<file path="src/rtl/rom_stream_pkg.sv">
// Shared types and defaults for the ROM stream reader.
// Holds the sweep FSM encoding and the address wrap helper.
package rom_stream_pkg;

    localparam int ADDR_W_DEF = 3;
    localparam int DATA_W_DEF = 8;
    localparam int DEPTH_DEF  = 7;

    typedef enum logic [1:0] {
        IDLE,
        ISSUE,
        DRAIN,
        DONE
    } state_t;

    function automatic int wrap_inc(input int a, input int depth);
        return (a == depth - 1) ? 0 : a + 1;
    endfunction

endpackage

</file>
<file path="src/rtl/rom_stream_reader_if.sv">
// Valid/ready word stream from the reader to its consumer.
interface rom_stream_reader_if
    import rom_stream_pkg::*;
#(
    parameter int DATA_W = DATA_W_DEF
);
    logic              m_valid;
    logic [DATA_W-1:0] m_data;
    logic              m_ready;

    modport master (output m_valid, output m_data, input m_ready);
    modport slave  (input m_valid, input m_data, output m_ready);
endinterface

</file>
<file path="src/rtl/rom_stream_fifo.sv">
// Shift-style buffer: entry 0 is the head register driving the stream.
module rom_stream_fifo #(
    parameter int WIDTH = 8,
    parameter int DEPTH = 2
) (
    input  logic                       clk,
    input  logic                       rst_n,
    input  logic                       push,
    input  logic [WIDTH-1:0]           din,
    input  logic                       pop,
    output logic                       valid,
    output logic [WIDTH-1:0]           dout,
    output logic [$clog2(DEPTH+1)-1:0] occ
);
    localparam int OCC_W = $clog2(DEPTH + 1);

    logic [WIDTH-1:0] mem     [DEPTH];
    logic [WIDTH-1:0] mem_nxt [DEPTH];
    logic [OCC_W-1:0] wr_idx;
    logic             do_pop;
    logic             do_push;

    assign do_pop  = pop && (occ != '0);
    assign do_push = push && ((occ != OCC_W'(DEPTH)) || do_pop);
    assign wr_idx  = do_pop ? occ - OCC_W'(1) : occ;
    assign valid   = occ != '0;
    assign dout    = mem[0];

    always_comb begin
        mem_nxt = mem;
        if (do_pop) begin
            for (int i = 0; i < DEPTH - 1; i++) mem_nxt[i] = mem[i+1];
        end
        if (do_push) begin
            for (int i = 0; i < DEPTH; i++) begin
                if (wr_idx == OCC_W'(i)) mem_nxt[i] = din;
            end
        end
    end

    always_ff @(posedge clk or negedge rst_n) begin
        if (!rst_n) begin
            for (int i = 0; i < DEPTH; i++) mem[i] <= '0;
            occ <= '0;
        end else begin
            mem <= mem_nxt;
            occ <= occ + OCC_W'(do_push) - OCC_W'(do_pop);
        end
    end

endmodule

</file>
<file path="src/rtl/rom_stream_reader.sv">
// Sweeps an address window through a registered ROM and streams the words.
// ROM_STREAM_READER_CHECKSUM_EN adds a running sum of accepted words.
module rom_stream_reader
    import rom_stream_pkg::*;
#(
    parameter int ADDR_W     = ADDR_W_DEF,
    parameter int DATA_W     = DATA_W_DEF,
    parameter int DEPTH      = DEPTH_DEF,
    parameter int FIFO_DEPTH = 2
) (
    input  logic              clk,
    input  logic              rst_n,
    input  logic              start,
    input  logic [ADDR_W-1:0] base_addr,
    input  logic [ADDR_W:0]   length,
    output logic              busy,
    output logic              done,
    output logic              err,
    output logic              rom_en,
    output logic [ADDR_W-1:0] rom_addr,
    input  logic [DATA_W-1:0] rom_data,
    rom_stream_reader_if.master m
`ifdef ROM_STREAM_READER_CHECKSUM_EN
    ,
    output logic [DATA_W-1:0] checksum
`endif
);
    localparam int OCC_W = $clog2(FIFO_DEPTH + 1);
    localparam logic [ADDR_W:0] DEPTH_L = (ADDR_W+1)'(DEPTH);
    localparam logic [OCC_W:0]  FIFO_L  = (OCC_W+1)'(FIFO_DEPTH);

    state_t            state;
    state_t            state_nxt;
    logic [ADDR_W-1:0] cur_addr;
    logic [ADDR_W-1:0] last_addr;
    logic [ADDR_W:0]   remain;
    logic              inflight;
    logic [OCC_W-1:0]  occ;
    logic [OCC_W:0]    fill;
    logic              pop;
    logic              issue;
    logic              accept;
    logic              bad;

    assign pop    = m.m_valid && m.m_ready;
    assign fill   = {1'b0, occ} + {{OCC_W{1'b0}}, inflight};
    assign accept = start && (state == IDLE);
    assign bad    = ({1'b0, base_addr} >= DEPTH_L) || (length > DEPTH_L);
    // A read may reuse the slot freed by a same-cycle pop.
    assign issue  = (state == ISSUE)
                 && ((fill < FIFO_L) || ((fill == FIFO_L) && pop));

    always_ff @(posedge clk or negedge rst_n) begin
        if (!rst_n) state <= IDLE;
        else        state <= state_nxt;
    end

    always_comb begin
        state_nxt = state;
        unique case (state)
            IDLE: begin
                if (accept && !bad)
                    state_nxt = (length == '0) ? DONE : ISSUE;
            end
            ISSUE: begin
                if (issue && (remain == (ADDR_W+1)'(1)))
                    state_nxt = DRAIN;
            end
            DRAIN: begin
                if (!inflight
                    && ((occ == '0) || ((occ == OCC_W'(1)) && pop)))
                    state_nxt = DONE;
            end
            DONE:    state_nxt = IDLE;
            default: state_nxt = IDLE;
        endcase
    end

    always_comb begin
        busy     = state != IDLE;
        done     = state == DONE;
        rom_en   = issue;
        rom_addr = issue ? cur_addr : last_addr;
    end

    always_ff @(posedge clk or negedge rst_n) begin
        if (!rst_n) begin
            cur_addr  <= '0;
            last_addr <= '0;
            remain    <= '0;
            inflight  <= 1'b0;
            err       <= 1'b0;
        end else begin
            inflight <= issue;
            if (accept) begin
                err <= bad;
                if (!bad) begin
                    cur_addr <= base_addr;
                    remain   <= length;
                end
            end else if (issue) begin
                cur_addr  <= ADDR_W'(wrap_inc(32'(cur_addr), DEPTH));
                remain    <= remain - (ADDR_W+1)'(1);
                last_addr <= cur_addr;
            end
        end
    end

    // The ROM output is only meaningful the cycle after a read.
    rom_stream_fifo #(
        .WIDTH (DATA_W),
        .DEPTH (FIFO_DEPTH)
    ) u_fifo (
        .clk   (clk),
        .rst_n (rst_n),
        .push  (inflight),
        .din   (rom_data),
        .pop   (pop),
        .valid (m.m_valid),
        .dout  (m.m_data),
        .occ   (occ)
    );

`ifdef ROM_STREAM_READER_CHECKSUM_EN
    always_ff @(posedge clk or negedge rst_n) begin
        if (!rst_n)              checksum <= '0;
        else if (accept && !bad) checksum <= '0;
        else if (pop)            checksum <= checksum + m.m_data;
    end
`endif

endmodule

</file>
<file path="src/flat_wrapper.sv">
// flat-port wrapper written by rule: the top's interface ports become plain ports
module rom_stream_reader_flat import rom_stream_pkg::*;
#(
    parameter int ADDR_W     = ADDR_W_DEF,
    parameter int DATA_W     = DATA_W_DEF,
    parameter int DEPTH      = DEPTH_DEF,
    parameter int FIFO_DEPTH = 2
)
  (clk, rst_n, start, base_addr, length, busy, done, err, rom_en, rom_addr, rom_data, m_m_valid, m_m_data, m_m_ready);
  rom_stream_reader_if #(.DATA_W(DATA_W)) m_i ();
  input  logic clk;
  input  logic rst_n;
  input  logic start;
  input  logic [ADDR_W-1:0] base_addr;
  input  logic [ADDR_W:0] length;
  output logic busy;
  output logic done;
  output logic err;
  output logic rom_en;
  output logic [ADDR_W-1:0] rom_addr;
  input  logic [DATA_W-1:0] rom_data;
  output wire logic [$bits(m_i.m_valid)-1:0] m_m_valid;
  output wire logic [$bits(m_i.m_data)-1:0] m_m_data;
  input wire logic [$bits(m_i.m_ready)-1:0] m_m_ready;
  assign m_m_valid = m_i.m_valid;
  assign m_m_data = m_i.m_data;
  assign m_i.m_ready = m_m_ready;
  rom_stream_reader #(.ADDR_W(ADDR_W), .DATA_W(DATA_W), .DEPTH(DEPTH), .FIFO_DEPTH(FIFO_DEPTH)) u_core (.clk(clk), .rst_n(rst_n), .start(start), .base_addr(base_addr), .length(length), .busy(busy), .done(done), .err(err), .rom_en(rom_en), .rom_addr(rom_addr), .rom_data(rom_data), .m(m_i));
endmodule
</file>
<file path="config.mk">
export PLATFORM = asap7
export DESIGN_NAME = rom_stream_reader_flat
export DESIGN_NICKNAME = d
export VERILOG_FILES = /design/src/rtl/rom_stream_pkg.sv /design/src/rtl/rom_stream_reader_if.sv /design/src/rtl/rom_stream_fifo.sv /design/src/rtl/rom_stream_reader.sv /design/src/flat_wrapper.sv
export SDC_FILE = /design/constraint.sdc
export NUM_CORES = 1
export LEC_CHECK = 0
export ABC_AREA = 1
export BUFFER_PORTS_ARGS = -buffer_cell BUFx2_ASAP7_75t_R
export CORE_MARGIN = 1
export CORE_UTILIZATION = 40
export CORNER = TC
export DETAILED_ROUTE_END_ITERATION = 10
export HOLD_SLACK_MARGIN = 8.0
export SLEW_MARGIN = 30
export SYNTH_ARGS = -nofsm -noshare
export SYNTH_HDL_FRONTEND = slang
export SYNTH_SLANG_ARGS = --single-unit
</file>
<file path="constraint.sdc">
# times in ps, capacitances in fF
create_clock -name clk -period 420 [get_ports clk]
set_input_delay 21 -clock clk [delete_from_list [all_inputs] [get_ports clk]]
set_output_delay 21 -clock clk [all_outputs]
set_load 5 [all_outputs]
</file>
==> impl_metrics.tcl <==
set metrics [dict create \
    critical_path_required_ps 399 \
    power_switching_w 0.000299 \
    power_density_nw_per_um2 16700 \
    setup-violations-final 0 \
    clock_latency_ps 52 \
    pwr-share-seq_pct 30.1 \
    antenna_cells 0 \
    ys_seq_area_share_pct 38.8 \
    arrival_ps 309 \
    peakVddDrop_mv 3.14 \
    gp_congestion 0.507 \
    stdcell_count 378 \
    hold_path_class "in2reg" \
    setup_tns_ps 0 \
    antenna_left 0 \
    power_frac_comb_pct 58.9 \
    reg2reg_depth 5 \
    regToRegSetupSlack_ps 93 \
    syn_to_final_growth_pct 21.2 \
    p_clk_share_pct 11.1 \
    skew_ps 5.88 \
    clk_pin_slew_ps 32 \
    drt_iter0_drc 45 \
    final_common_cell "BUFx2" \
    cts_tree "built" \
    clockBufferDepth 2 \
    grt_pass1_vias 1946 \
    synthDistinctLibCells 25 \
    initial_core_util_pct 41.2 \
    min_period_over_period_pct 78.5 \
    synth_seq_cells 32 \
    viasPerCell 5.15 \
    grt_use_total_pct 5.58 \
    p_leak_nw 24.6 \
    die_area_um2 118 \
    fp.dieW_um 10.8 \
    path_class "reg2out" \
    row_count 32 \
    port_buffers 34 \
    cp_max_fo 11 \
    grt_overflow_total 0 \
    slew_headroom_pct 42.5 \
    mappedNetlistArea_um2 31.3 \
    tightest_slew_ps 184 \
    synthCells 233 \
    yosys_warnings 1 \
    outcome "complete, no violations" \
    wl_um 482 \
    drive_above_1_share_pct 31.8 \
    firstDrtPassIters 4 \
    layout.nets 332 \
    syn_area_per_cell_um2 0.134 \
    drc 0 \
    wl_per_cell_um 1.28 \
    clock_sinks 32 \
    rsz0062_at_grt "false" \
    max_freq_mhz 3030 \
    whs_path_depth 5 \
    dpl.hpwl_um 365 \
    fin_crit_ps 330 \
    cts_root_buf "BUFx2" \
    internal_power_w 0.000336 \
    maxCapViolations 0 \
    hold_viol 0 \
    io_pins 35 \
    cts_setup_buffers 0 \
    grt_pass1_wl_um 864 \
    cts_made_buffers 5 \
    core_area_um2 76.0 \
    startpoint_type "flip-flop" \
    final_cell_mix "61 x BUFx2, 54 x NAND2x1, 32 x INVx1, 32 x DFFASRHQNx1, 32 x TIEHIx1" \
    h-tree-depth 2 \
    vias 1947 \
    p_sw_share_pct 47.1 \
    grt_max_degree 24 \
    crit_path_end_kind "output port" \
    dp_cells 348 \
    maxSlewViolCount 0 \
    die_y_um 10.8 \
]
-- layout make-up --
cell class | instances | area, µm²
inverters | 37 | 1.74
flip-flops and latches | 32 | 12.1
repair buffers | 56 | 4.08
fillers | 427 | 38.1
tie cells | 32 | 1.40
clock buffers | 8 | 0.948
multi-input cells | 149 | 15.8
well taps | 64 | 1.87
-- metrics by stage --
step	worst slack, ps	area (µm²)	util, %	hold slack, ps	total power (W)
finish	90.1	37.9	49.9	10.1	0.000634
global placement	99.5	35.4	46.5	49.9	0.000567
global route	72.5	37.9	49.9	8.35	0.000665
CTS	87.0	37.9	49.8	8.56	0.000642
detailed placement	94.3	35.4	46.5	50.0	0.000568
floorplan	170	32.7	-	-0.163	0.000540
-- kinds of logic after synthesis --
group	count (synthesis)	share of synthesized area, %
and+or+nand+nor	94	30.9
AOI/OAI and AO/OA	51	17.4
buffers and inverters	51	10.7
DFF	32	38.8
xor gates and xnor gates	4	2.05
other	1	0.140
-- critical path: stages, from the launching register on --
cell,delay [ps]
DFFASRHQNx1,87
NOR2x1,35
AOI21x1,24
NAND2x2,22
INVx4,21
NOR2x1,16
AO21x1,23
BUFx2,27
-- timing repair --
| item | 4_1_cts | 5_1_grt |
|---|---|---|
| setup endpoints to repair | 0 | 0 |
| hold buffers | 21 | 1 |
| endpoints found under the hold margin | 49 | 1 |
| resized for setup | 0 | 0 |
-- flip-flops by register name, indices dropped and copies added, names as in the netlist --
register            cells
u_core.last_addr        3
u_core.state            2
u_core.u_fifo.dout      8
u_core.u_fifo.mem       8
u_core.remain           4
u_core.err              1
u_core.inflight         1
u_core.cur_addr         3
u_core.u_fifo.occ       2
-- layer usage --
metal	global-route usage [%]	vias to the layer above	wire, µm
M4	2.17	22	34
M7	0	-	0
M5	2.12	0	21
M6	0	0	0
M2	12.3	1019	198
M1	-	833	-
M3	10.8	73	227
-- final timing paths --
kind	endpoint	start
min	u_core.remain[1]	length[1]
max in group asynchronous	u_core.u_fifo.occ[0]	rst_n
max reg2reg	u_core.remain[3]	u_core.state[0]
min reg2reg	u_core.u_fifo.mem[5]	u_core.u_fifo.mem[5]
min in group asynchronous	u_core.u_fifo.mem[7]	rst_n
max	rom_addr[1]	u_core.u_fifo.occ[0]
-- Yosys cell counts (all sizes together) --
cell type / count / area share, %
BUF: 14 / 5.2
OAI21: 23 / 8.6
NAND3: 6 / 3.5
AND3: 2 / 0.56
INV: 37 / 5.5
NOR3: 1 / 0.51
AOI21: 6 / 2.2
TIEHI: 1 / 0.14
NAND2: 65 / 20
XNOR2: 1 / 0.51
OA21: 10 / 3.3
DFFASRHQN: 32 / 39
XOR2: 3 / 1.5
NOR2: 16 / 4.7
AO21: 12 / 3.4
AND2: 4 / 1.5
-- power groups by stage --
stage	registers [W]	logic [W]	clock network, W
after floorplan	0.000188	0.000352	0
after global placement	0.000193	0.000374	0
after detailed placement	0.000194	0.000374	0
after CTS	0.000191	0.000379	0.0000722
after global routing	0.000194	0.000396	0.0000760
final	0.000191	0.000374	0.0000701
Power figures use the tool's default switching activity.
